<file path="config.mk">
export PLATFORM = asap7
export DESIGN_NAME = wishbone_arbiter_2m
export DESIGN_NICKNAME = d
export VERILOG_FILES = /design/src/rtl/wb_arb_pkg.sv /design/src/rtl/wb_timeout_watchdog.sv /design/src/rtl/wishbone_arbiter_2m.sv
export SDC_FILE = /design/constraint.sdc
export NUM_CORES = 1
export LEC_CHECK = 0
export BUFFER_PORTS_ARGS = -buffer_cell BUFx4_ASAP7_75t_R
export CAP_MARGIN = 40
export CELL_PAD_IN_SITES_DETAIL_PLACEMENT = 2
export CELL_PAD_IN_SITES_GLOBAL_PLACEMENT = 2
export CORE_MARGIN = 1.5
export CORE_UTILIZATION = 16
export CORNER = BC
export CTS_BUF_LIST = BUFx16f_ASAP7_75t_R
export DETAILED_ROUTE_END_ITERATION = 16
export PLACE_DENSITY_LB_ADDON = 0.1
export SLEW_MARGIN = 20
export SYNTH_ARGS = -nofsm -noshare
export SYNTH_HDL_FRONTEND = slang
export SYNTH_SLANG_ARGS = --single-unit
</file>
<file path="constraint.sdc">
# times in ps, capacitances in fF
create_clock -name clk_i -period 240 [get_ports clk_i]
set_clock_uncertainty 20 [all_clocks]
set_input_delay 24 -clock clk_i [delete_from_list [all_inputs] [get_ports clk_i]]
set_output_delay 24 -clock clk_i [all_outputs]
set_load 1 [all_outputs]
</file>
<file path="src/rtl/wb_arb_pkg.sv">
// rtl/wb_arb_pkg.sv - shared types and defaults for the two-master Wishbone arbiter
package wb_arb_pkg;

   typedef enum logic {
      IDLE = 1'b0,
      BUSY = 1'b1
   } arb_state_t;

   // Index of a master: 0 = CPU side, 1 = DMA/blitter
   typedef logic owner_t;

   localparam int DEF_ADDR_W = 16;
   localparam int DEF_DATA_W = 32;

endpackage

</file>
<file path="src/rtl/wb_timeout_watchdog.sv">
// rtl/wb_timeout_watchdog.sv - stalled-strobe watchdog, flags the TIMEOUT_CYCLES-th unacked strobe cycle
module wb_timeout_watchdog #(
   parameter int TIMEOUT_CYCLES = 255
) (
   input  logic clk_i,
   input  logic rst_n_i,
   input  logic stb_i,
   input  logic ack_i,
   input  logic clr_i,
   output logic expire_o
);

   // A zero timeout still needs a legal one-bit counter; expire is then tied off
   localparam int CNT_W = (TIMEOUT_CYCLES > 0) ? $clog2(TIMEOUT_CYCLES + 1) : 1;
   localparam logic [CNT_W-1:0] CNT_MAX  = CNT_W'(TIMEOUT_CYCLES);
   localparam logic [CNT_W-1:0] CNT_LAST = (TIMEOUT_CYCLES > 0) ? CNT_W'(TIMEOUT_CYCLES - 1) : '0;
   localparam logic WD_EN = (TIMEOUT_CYCLES > 0);

   logic [CNT_W-1:0] count_q, count_d;

   // count_q holds the stalled cycles already seen, so the current stalled cycle is number count_q+1
   always_comb begin
      expire_o = WD_EN & stb_i & ~ack_i & (count_q == CNT_LAST);
      count_d  = count_q;
      if (clr_i | ack_i | ~stb_i) begin
         count_d = '0;
      end else if (count_q != CNT_MAX) begin
         count_d = count_q + 1'b1;
      end
   end

   // Counter register, saturating rather than wrapping
   always_ff @(posedge clk_i or negedge rst_n_i) begin
      if (!rst_n_i) begin
         count_q <= '0;
      end else begin
         count_q <= count_d;
      end
   end

endmodule

</file>
<file path="src/rtl/wishbone_arbiter_2m.sv">
// rtl/wishbone_arbiter_2m.sv - two-master round-robin Wishbone arbiter with stall watchdog
module wishbone_arbiter_2m
   import wb_arb_pkg::*;
#(
   parameter int ADDR_W         = DEF_ADDR_W,
   parameter int DATA_W         = DEF_DATA_W,
   parameter int TIMEOUT_CYCLES = 255
) (
   input  logic                clk_i,
   input  logic                rst_n_i,
   input  logic                m0_cyc_i,
   input  logic                m0_stb_i,
   input  logic                m0_we_i,
   input  logic [DATA_W/8-1:0] m0_sel_i,
   input  logic [ADDR_W-1:0]   m0_adr_i,
   input  logic [DATA_W-1:0]   m0_dat_i,
   output logic [DATA_W-1:0]   m0_dat_o,
   output logic                m0_ack_o,
   output logic                m0_err_o,
   input  logic                m1_cyc_i,
   input  logic                m1_stb_i,
   input  logic                m1_we_i,
   input  logic [DATA_W/8-1:0] m1_sel_i,
   input  logic [ADDR_W-1:0]   m1_adr_i,
   input  logic [DATA_W-1:0]   m1_dat_i,
   output logic [DATA_W-1:0]   m1_dat_o,
   output logic                m1_ack_o,
   output logic                m1_err_o,
   output logic                s_cyc_o,
   output logic                s_stb_o,
   output logic                s_we_o,
   output logic [DATA_W/8-1:0] s_sel_o,
   output logic [ADDR_W-1:0]   s_adr_o,
   output logic [DATA_W-1:0]   s_dat_o,
   input  logic [DATA_W-1:0]   s_dat_i,
   input  logic                s_ack_i,
   output logic [1:0]          grant_o
);

   localparam int SEL_W = DATA_W / 8;

   arb_state_t state_q, state_d;
   owner_t     owner_q, owner_d;
   owner_t     last_grant_q, last_grant_d;
   owner_t     winner;

   logic              busy;
   logic              own_cyc;
   logic              own_stb;
   logic              own_we;
   logic [SEL_W-1:0]  own_sel;
   logic [ADDR_W-1:0] own_adr;
   logic [DATA_W-1:0] own_dat;
   logic              bus_stb;
   logic              expire;

   // Select the current owner's request signals
   always_comb begin
      busy    = (state_q == BUSY);
      own_cyc = owner_q ? m1_cyc_i : m0_cyc_i;
      own_stb = owner_q ? m1_stb_i : m0_stb_i;
      own_we  = owner_q ? m1_we_i  : m0_we_i;
      own_sel = owner_q ? m1_sel_i : m0_sel_i;
      own_adr = owner_q ? m1_adr_i : m0_adr_i;
      own_dat = owner_q ? m1_dat_i : m0_dat_i;
      bus_stb = busy & own_cyc & own_stb;
   end

   // Watchdog sees the strobe before the abort gating, otherwise expire would feed back on itself
   wb_timeout_watchdog #(
      .TIMEOUT_CYCLES(TIMEOUT_CYCLES)
   ) u_watchdog (
      .clk_i   (clk_i),
      .rst_n_i (rst_n_i),
      .stb_i   (bus_stb),
      .ack_i   (s_ack_i),
      .clr_i   (~busy),
      .expire_o(expire)
   );

   // Shared-bus and per-master outputs, all derived from the registered owner so reset clears them at once
   always_comb begin
      s_cyc_o  = busy & own_cyc & ~expire;
      s_stb_o  = bus_stb & ~expire;
      s_we_o   = busy & own_we;
      s_sel_o  = busy ? own_sel : '0;
      s_adr_o  = busy ? own_adr : '0;
      s_dat_o  = busy ? own_dat : '0;
      m0_dat_o = s_dat_i;
      m1_dat_o = s_dat_i;
      m0_ack_o = s_ack_i & busy & ~owner_q;
      m1_ack_o = s_ack_i & busy & owner_q;
      m0_err_o = expire & ~owner_q;
      m1_err_o = expire & owner_q;
      grant_o  = busy ? (owner_q ? 2'b10 : 2'b01) : 2'b00;
   end

   // Arbitration: grant in IDLE, hold while owner keeps cyc, drop to IDLE on release or abort
   always_comb begin
      state_d      = state_q;
      owner_d      = owner_q;
      last_grant_d = last_grant_q;
      winner       = (m0_cyc_i & m1_cyc_i) ? ~last_grant_q : m1_cyc_i;
      case (state_q)
         IDLE: begin
            if (m0_cyc_i | m1_cyc_i) begin
               state_d      = BUSY;
               owner_d      = winner;
               last_grant_d = winner;
            end
         end
         BUSY: begin
            if (~own_cyc | expire) begin
               state_d = IDLE;
            end
         end
         default: state_d = IDLE;
      endcase
   end

   // Arbiter state registers; last_grant resets to master 1 so master 0 wins the first tie
   always_ff @(posedge clk_i or negedge rst_n_i) begin
      if (!rst_n_i) begin
         state_q      <= IDLE;
         owner_q      <= 1'b0;
         last_grant_q <= 1'b1;
      end else begin
         state_q      <= state_d;
         owner_q      <= owner_d;
         last_grant_q <= last_grant_d;
      end
   end

endmodule

</file>
==> impl_metrics.yaml, run 1 <==
status:
  outcome: "finished, final reports clean"
global_routing:
  grt_pass1_wl_um: 1900
  track_usage_pct: 5.50
  grt.overflow.total: 0
  grt_max_degree: 57
  grt_pass1_vias: 2988
place:
  dp_slack_ps: 18.1
  dp_hpwl_um: 1060
  port_buffers: 173
  place_area_um2: 45.5
  place_congestion: 0.530
sta:
  fin_crit_sh_pct: 97.6
  worstMarginPinSlew_ps: 62.3
  clock.fmax_ghz: 4.27
  setup_viol_count_final: 0
  drv_slew: 0
  min_period_ps: 234
  hold_viol_final: 0
  setup_slack_ps: 5.66
  max_slew_margin_pct: 80.5
  rsz0062_at_grt: "yes"
route:
  vias_per_cell: 5.79
  drc_errors: 0
  wl_per_cell_um: 2.45
  antenna_left: 0
  first_iter_violations: 52
  wirelength_um: 1310
  vias: 3092
  first_pass_iters: 2
synth:
  ys_seq_area_share_pct: 14.1
  synth_cell_types: 23
  avgSynthCellArea_um2: 0.0939
  synth-xor-area-share_pct: 0
  yosys_register_bits: 11
  netlist_instances: 315
  synth_fa_ha_area_share_pct: 0
  synth_warnings: 1
  synthSimpleGateAreaFrac_pct: 41.5
  synth_comb_area_leader: "simple AND/OR/NAND/NOR gates"
  synth_compound_area_share_pct: 22.1
  synth_area_um2: 29.6
final_layout:
  layout-drive-gt1-share_pct: 72.2
  antenna_cells: 0
  syn_to_final_growth_pct: 62.8
  nNetsFinal: 582
  utilization_pct: 26.9
  fill_cells: 1038
  final_common_cell: "BUFx4"
  final_cell_mix: "BUFx4 (173), AND2x2 (98), AO21x1 (59)"
  final_area_um2: 48.2
clock_network:
  cts_buffer_depth: 2
  cts_root_buf: "BUFx16f"
  cts.sinks: 11
  clk_latency_ps: 28
  htree_levels: 1
  cts_tree: "built"
  clkTransAtPathRegs_ps: 6
  numCtsBuffers: 3
power:
  netSwitchingFraction_pct: 34.2
  share_seq_of_total_power_pct: 5.2
  p_sw_w: 0.000470
  combPwrFrac_pct: 83.9
  internal_power_w: 0.000906
  power.clock.fraction_pct: 10.9
  power_per_cell_area_nw_per_um2: 28600
  p_leak_nw: 34.4
  total_power_w: 0.00138
  ir_drop_mv: 5.60
die:
  io_pins: 270
  core_area_um2: 179
  die_y_um: 16.6
  die_x_um: 16.6
  start_util_pct: 16.5
  rows: 49
  die-area_um2: 275
critical_path:
  cp-endpoint: "s_cyc_o"
  crit_arrival_ps: 190
  cp_num_buf_inv: 3
  crit_family: "buffers and inverters"
  cp-start-kind: "flop"
  r2r_setup_slack_ps: 41
  crit_type: "reg2out"
  critPathRequiredTime_ps: 196
  reg2reg_depth: 5
  cp-end-kind: "output port"
  slowest_stage: "DFFASRHQNx1"
  crit_start: "owner_q"
  critPathMaxStageDelay_ps: 42
  path_max_fanout: 44
  regToRegStartpoint: "u_watchdog.count_q[0]"
  crit_cells: 6
  timing.rr.end: "u_watchdog.count_q[5]"
  crit_chain: "INVx1 -> BUFx10 -> AOI21x1 -> OR3x2 -> AND2x2 -> BUFx4"
worst_hold_path:
  hp-class: "in2reg"
job:
  max_cap_violations: 0
-- power groups by stage --
stage                     clock network, W  logic [W]  registers [W]
after CTS                         0.000152    0.00111      0.0000779
after global routing              0.000155    0.00122      0.0000723
after floorplan                          0   0.000693      0.0000798
final                             0.000150    0.00115      0.0000719
after global placement                   0    0.00110      0.0000812
after detailed placement                 0    0.00110      0.0000818
-- per-stage QoR --
| stage | hold WS (ps) | setup TNS [ps] | std cells |
|---|---|---|---|
| after floorplan | -21.8 | 0 | 325 |
| after detailed placement | 13.5 | 0 | 523 |
| final | 0.926 | 0 | 534 |
| after global placement | 13.3 | 0 | 523 |
| after CTS | 0.379 | 0 | 531 |
| after global routing | 2.61 | -1.13 | 534 |
-- cell usage after synthesis (all sizes together) --
master     number  area (um2)
INV            10       0.437
NOR2            2       0.175
AND4            1       0.102
OR4             2       0.204
AND2          114        9.97
AO32            1       0.117
OA211           3       0.350
AO21           60        5.26
TIEHI           1      0.0437
OR5             1       0.117
AOI21           1       0.117
DFFASRHQN      11        4.17
OR3             6       0.539
OR2             2       0.204
AND3            7       0.612
OA21            1       0.102
BUF            83        6.12
OAI21           5       0.583
NAND2           4       0.350
-- routing by layer --
layer	global-route usage (%)	vias up	wire length, um
M2	12.6	1501	543
M4	3.22	173	166
M6	0.203	0	3
M5	3.07	29	130
M7	0	-	0
M1	-	1179	-
M3	8.38	210	465
-- how the worst min path moves through the flow --
stage              from      endpoint  slack [ps]  cells after the start
2_1_floorplan   rst_n_i  last_grant_q         -22                      0
3_3_place_gp    rst_n_i  last_grant_q          13                      1
3_5_place_dp    rst_n_i  last_grant_q          13                      1
4_1_cts        m0_cyc_i  last_grant_q         0.4                      3
5_1_grt        m0_cyc_i  last_grant_q           3                      3
6_report       m0_cyc_i  last_grant_q         0.9                      3
-- flip-flops by register name, indices dropped and copies added (netlist names) --
signal              flops
u_watchdog.count_q      8
busy                    1
last_grant_q            1
owner_q                 1
-- what timing repair did --
action	4_1_cts	5_1_grt
cloned	0	1
hold buffers	3	0
pin swaps	0	15
setup endpoints to repair	2	31
hold endpoints to repair	12	0
gates resized for setup	1	20
setup buffers	1	2
-- kinds of logic (layout without fill, tap and decap cells) --
family                 count (synthesis)  after routing
and+or+nand+nor                      139            139
buffers and inverters                 93            204
AOI/OAI and AO/OA                     71             71
DFF                                   11             11
other                                  1             11
-- worst min-delay path, delay by kind of cell --
family,cells,cell delay (ps)
AOI/OAI and AO/OA,2,19
buffers and inverters,1,16
-- cell type report --
type / count / area, um2 / share of cell area, %
Clock inverter: 1 / 0.0437 / 0.0908
Tap cell: 98 / 2.86 / 5.93
Inverter: 10 / 0.437 / 0.908
Multi-Input combinational cell: 210 / 19.7 / 41.0
Tie cell: 11 / 0.481 / 0.999
Timing Repair Buffer: 190 / 19.5 / 40.4
Sequential cell: 11 / 4.17 / 8.66
Clock buffer: 3 / 0.962 / 2.00
No activity file was read; power rests on OpenSTA's default activity.
==> run 2, diff against run 1 <==
- ABC_AREA: unset -> 1
- CELL_PAD_IN_SITES_DETAIL_PLACEMENT: 2 -> unset
- CELL_PAD_IN_SITES_GLOBAL_PLACEMENT: 2 -> unset
- CORE_MARGIN: 1.5 -> 3
- CORE_UTILIZATION: 16 -> 32
- PLACE_DENSITY: unset -> 0.82
- PLACE_DENSITY_LB_ADDON: 0.1 -> unset
==> run 2 against run 1 <==
  * Largest cell class is now non-clock buffers
  * Synthesized cell count decreased by 34%
  * Power decreased by 28%
  * Sequential share of layout area is 2.1 points higher
  * Combinational power is 34% lower
  * Global-route usage grew 1.4 points
  * Setup slack lost 1.3 ps
  * Utilization grew 30 points
  * Routed wire length is 2.3% lower
  * Critical endpoint is now s_adr_o[2]
  * Critical path depth unchanged
  * Die area shrank 24%
  * Sequential power decreased by 2%
  * Hold slack better by 5.0 ps
==> impl_metrics.yaml, run 2 <==
status:
  outcome: "finished, final reports clean"
sta:
  worstMarginPinSlew_ps: 67.9
  clock.fmax_ghz: 4.24
  fin_crit_sh_pct: 98.2
  setup_viol_count_final: 0
  setup_tns_ps: 0
  min_period_ps: 236
  drv_slew: 0
  rsz0062_at_grt: "no"
  max_slew_margin_pct: 78.8
  hold_viol_final: 0
route:
  wirelength_um: 1280
  first_pass_iters: 4
  vias_per_cell: 6.36
  first_iter_violations: 42
  wl_per_cell_um: 3.34
  vias: 2437
  antenna_left: 0
  drc_errors: 0
clock_network:
  clkTransAtPathRegs_ps: 7
  numCtsBuffers: 3
  cts_buffer_depth: 2
  cts.sinks: 11
  cts_root_buf: "BUFx16f"
  clk_latency_ps: 28
  htree_levels: 1
  cts_tree: "built"
global_routing:
  grt.overflow.total: 0
  grt_max_degree: 55
  grt_pass1_wl_um: 1690
  grt_pass1_vias: 2197
  track_usage_pct: 6.89
synth:
  yosysMostFrequentCell: "BUFx2"
  ys_seq_area_share_pct: 18.1
  yosysTopAreaCellShare_pct: 30.2
  synth_commonest_cells: "BUFx2 (72), AO22x1 (53), INVx1 (13)"
  yosys-top-cells-area: "AO22x1 (30%), BUFx2 (23%), DFFASRHQNx1 (18%), NOR2x1 (4.6%), AOI21x1 (3.5%)"
  synth_warnings: 1
  yosys_register_bits: 11
  synth_area_um2: 23.1
  synth_top_area_cell: "AO22x1"
  async_reset_ff_share_pct: 100
  avgSynthCellArea_um2: 0.111
  netlist_instances: 207
  synth_cell_types: 25
  synth_flop_cell: "DFFASRHQNx1"
place:
  dp_hpwl_um: 1150
  port_buffers: 173
  place_inst: 376
  place_congestion: 0.532
die:
  die_x_um: 14.5
  die-area_um2: 210
  die_y_um: 14.5
  rows: 30
  start_util_pct: 33.8
  core_area_um2: 68.2
  io_pins: 270
critical_path:
  critPathRequiredTime_ps: 196
  crit_arrival_ps: 192
  cp-start-kind: "flop"
  path_max_fanout: 54
  crit_type: "reg2out"
  cp-end-kind: "output port"
  regToRegStartpoint: "u_watchdog.count_q[1]"
  crit_start: "owner_q"
final_layout:
  fill_cells: 336
  final_cell_mix: "BUFx4 (173), AO22x1 (49), INVx1 (14)"
  nNetsFinal: 469
  multi_input_area_um2: 12.4
  largest_reg_flops: 8
  fin_cells: 383
  layout-drive-gt1-share_pct: 62.2
  registers.top_by_ff_count: "u_watchdog.count_q"
  syn_to_final_growth_pct: 68.6
  antenna_cells: 0
  final_common_cell: "BUFx4"
  seq_area_um2: 4.17
power:
  ir_drop_mv: 4.85
  power_per_cell_area_nw_per_um2: 25300
  p_leak_nw: 21.9
  total_power_w: 0.000985
job:
  max_cap_violations: 0
worst_hold_path:
  hp-class: "in2async"
[run 2: final cells by class]
cell class                      count  share of cell area [%]
Timing Repair Buffer              177                    46.6
Multi-Input combinational cell    102                    31.9
Sequential cell                    11                    10.7
Tap cell                           60                    4.50
Clock buffer                        3                    2.48
Inverter                           18                    2.48
Tie cell                           11                    1.24
Clock inverter                      1                   0.113
[run 2: per-stage QoR]
step	util, %	setup WS (ps)	hold WS, ps	area, um2
floorplan	-	65.6	-21.8	23.5
global placement	54.9	19.6	11.5	37.5
detailed placement	54.9	16.8	11.7	37.5
CTS	56.8	2.21	5.55	38.8
global route	56.9	0.300	6.33	38.9
finish	56.9	4.36	5.93	38.9
[run 2: per-layer routing]
metal | wire length [um] | part of all wire (%) | vias up | GRT usage (%)
M5 | 198 | 15 | 77 | 5.37
M6 | 35 | 2.7 | 0 | 1.78
M2 | 358 | 28 | 1118 | 11.2
M1 | - | - | 875 | -
M4 | 289 | 23 | 119 | 8.00
M7 | 0 | 0 | - | 0
M3 | 395 | 31 | 248 | 9.53
[run 2: final timing paths]
check                           depth (start not counted)  slack, ps               endpoint
worst min-delay path                                    3          6  u_watchdog.count_q[1]
worst min register to register                          1         24  u_watchdog.count_q[7]
min in group clk_i                                      4         12                   busy
max in group asynchronous                               3        171           last_grant_q
worst max-delay path                                    6          4             s_adr_o[2]
worst max register to register                          6         65  u_watchdog.count_q[6]
[run 2: worst max-delay path: stages (launching register included)]
cell and delay (ps):
DFFASRHQNx1 40, BUFx6f 18, INVx3 9, NAND2x2 13, INVx5 15, AO22x1 32
BUFx4 19
[run 2: timing repair]
| action | CTS | global route |
|---|---|---|
| gates resized for setup | 0 | 6 |
| hold buffers | 2 | 0 |
| endpoints found under the setup margin | 55 | 43 |
| pin swaps | 0 | 3 |
| setup buffers | 1 | 0 |
| hold endpoints to repair | 11 | 0 |
[run 2: logic make-up after synthesis]
| kind of cell | Yosys count | synth area share [%] |
|---|---|---|
| xor+xnor | 4 | 2.78 |
| other cells | 1 | 0.190 |
| simple gates | 28 | 12.6 |
| compound gates | 70 | 38.1 |
| flops | 11 | 18.1 |
| buf+inv | 93 | 28.2 |
[run 2: power breakdown]
| part | internal [W] | switching (W) | total (W) |
|---|---|---|---|
| Combinational | 0.000465 | 0.000299 | 0.000764 |
| Sequential | 0.0000632 | 0.00000750 | 0.0000707 |
| Clock | 0.000115 | 0.0000352 | 0.000150 |
| Total | 0.000643 | 0.000342 | 0.000985 |
==> run 3, diff against run 2 <==
- GPL_TIMING_DRIVEN: unset -> 0
==> run 3 against run 2 <==
  * Hold slack gained 1.1 ps
  * Combinational power grew 13%
  * Non-clock buffer count grew 138
  * Critical path depth grew 1
  * Global-route usage grew 2.7 points
  * Power grew 9.6%
  * Die area is the same
  * Setup slack gained 7.0 ps
  * First-iteration DRC count shrank 17%
  * Sequential power is essentially flat
==> impl_metrics.yaml, run 3 (synthesized netlist as in run 2, its figures left out) <==
clock_network:
  clkTransAtPathRegs_ps: 6
  htree_levels: 1
  cts_root_buf: "BUFx16f"
  cts_tree: "built"
  numCtsBuffers: 3
  clk_latency_ps: 27
  cts.sinks: 11
  cts_buffer_depth: 2
final_layout:
  final_cell_mix: "BUFx4 (237), BUFx2 (74), AO22x1 (53)"
  largest_reg_flops: 8
  final_common_cell: "BUFx4"
  antenna_cells: 0
  utilization_pct: 74.3
  final_area_um2: 50.7
  layout-drive-gt1-share_pct: 72.7
  nNetsFinal: 607
  registers.top_by_ff_count: "u_watchdog.count_q"
  fill_cells: 393
  fin_cells: 521
  syn_to_final_growth_pct: 120
place:
  place_area_um2: 49.4
  place_congestion: 0.574
  dp_hpwl_um: 1670
  port_buffers: 237
  place_inst: 514
die:
  start_util_pct: 33.8
  die-area_um2: 210
  core_area_um2: 68.2
  rows: 30
  die_x_um: 14.5
  die_y_um: 14.5
  io_pins: 270
power:
  power_per_cell_area_nw_per_um2: 21300
  total_power_w: 0.00108
  p_leak_nw: 29.9
  ir_drop_mv: 5.03
route:
  wl_per_cell_um: 3.38
  vias_per_cell: 5.87
  first_pass_iters: 4
  antenna_left: 0
  drc_errors: 0
  first_iter_violations: 35
  vias: 3056
  wirelength_um: 1760
critical_path:
  critPathRequiredTime_ps: 196
  cp_num_buf_inv: 3
  cp-endpoint: "m0_err_o"
  regToRegStartpoint: "u_watchdog.count_q[0]"
  reg2reg_depth: 7
  crit_family: "buffers and inverters"
  r2r_setup_slack_ps: 58
  crit_start: "owner_q"
  crit_chain: "BUFx6f -> AND2x4 -> OAI21x1 -> NOR2x2 -> INVx5 -> NOR3x1 -> BUFx4"
  crit_arrival_ps: 185
  timing.rr.end: "u_watchdog.count_q[6]"
  slowest_stage: "DFFASRHQNx1"
  critPathMaxStageDelay_ps: 40
  cp-start-kind: "flop"
  crit_type: "reg2out"
  cp-end-kind: "output port"
  path_max_fanout: 8
  crit_cells: 7
sta:
  hold_viol_final: 0
  setup_viol_count_final: 0
  min_period_ps: 229
  rsz0062_at_grt: "no"
  fin_crit_sh_pct: 95.3
  clock.fmax_ghz: 4.37
  setup_tns_ps: 0
  worstMarginPinSlew_ps: 51.2
  drv_slew: 0
  max_slew_margin_pct: 84.0
global_routing:
  grt.overflow.total: 0
  grt_pass1_wl_um: 2320
  track_usage_pct: 9.57
  grt_max_degree: 12
  grt_pass1_vias: 2860
status:
  outcome: "finished, final reports clean"
job:
  max_cap_violations: 0
worst_hold_path:
  hp-class: "in2async"
## run 3: power by group
group	internal, W	leakage (nW)	total, W	switching [W]
clock	0.000115	0.995	0.000148	0.0000339
sequential	0.0000633	1.15	0.0000705	0.00000720
combinational	0.000530	27.8	0.000860	0.000330
## run 3: area by class of cell
cell class	count	area (um2)	area share [%]
Clock buffer	3	0.962	1.90
Tap cell	60	1.75	3.45
Tie cell	11	0.481	0.950
Timing Repair Buffer	240	24.4	48.2
Inverter	18	0.933	1.84
Clock inverter	1	0.0437	0.0863
Sequential cell	11	4.17	8.23
Buffer	75	5.57	11.0
Multi-Input combinational cell	102	12.3	24.3
## run 3: worst min-delay path by stage
stage / endpoint / slack [ps] / depth (start not counted)
2_1_floorplan: last_grant_q / -22 / 0
3_3_place_gp: last_grant_q / 12 / 1
3_5_place_dp: last_grant_q / 12 / 1
4_1_cts: u_watchdog.count_q[1] / 6 / 3
5_1_grt: u_watchdog.count_q[6] / 8 / 3
6_report: u_watchdog.count_q[5] / 7 / 3
## run 3: repair_timing
item,4_1_cts,5_1_grt
hold buffers,2,0
endpoints found under the hold margin,11,0
setup endpoints to repair,0,1
resized for setup,0,0
setup buffers,0,1
## run 3: tightest hold or removal path, cell delays in order
cell and delay (ps):
BUFx2 10, BUFx4 16, BUFx2 25
## run 3: routing by layer
metal  routed length [um]  track usage, %  share of wire, %  vias to the layer above
M1                      -               -                 -                     1151
M3                    652            16.4                37                      347
M6                      0               0                 0                        0
M4                    385            10.5                22                      188
M2                    381            12.2                22                     1370
M7                      0               0                 0                        -
M5                    343            9.43                19                        0
## run 3: stage by stage
step	setup WS [ps]	hold slack (ps)
finish	11.3	6.98
global route	4.11	8.01
CTS	7.79	6.40
detailed placement	41.2	11.9
global placement	41.9	11.5
floorplan	65.6	-21.8
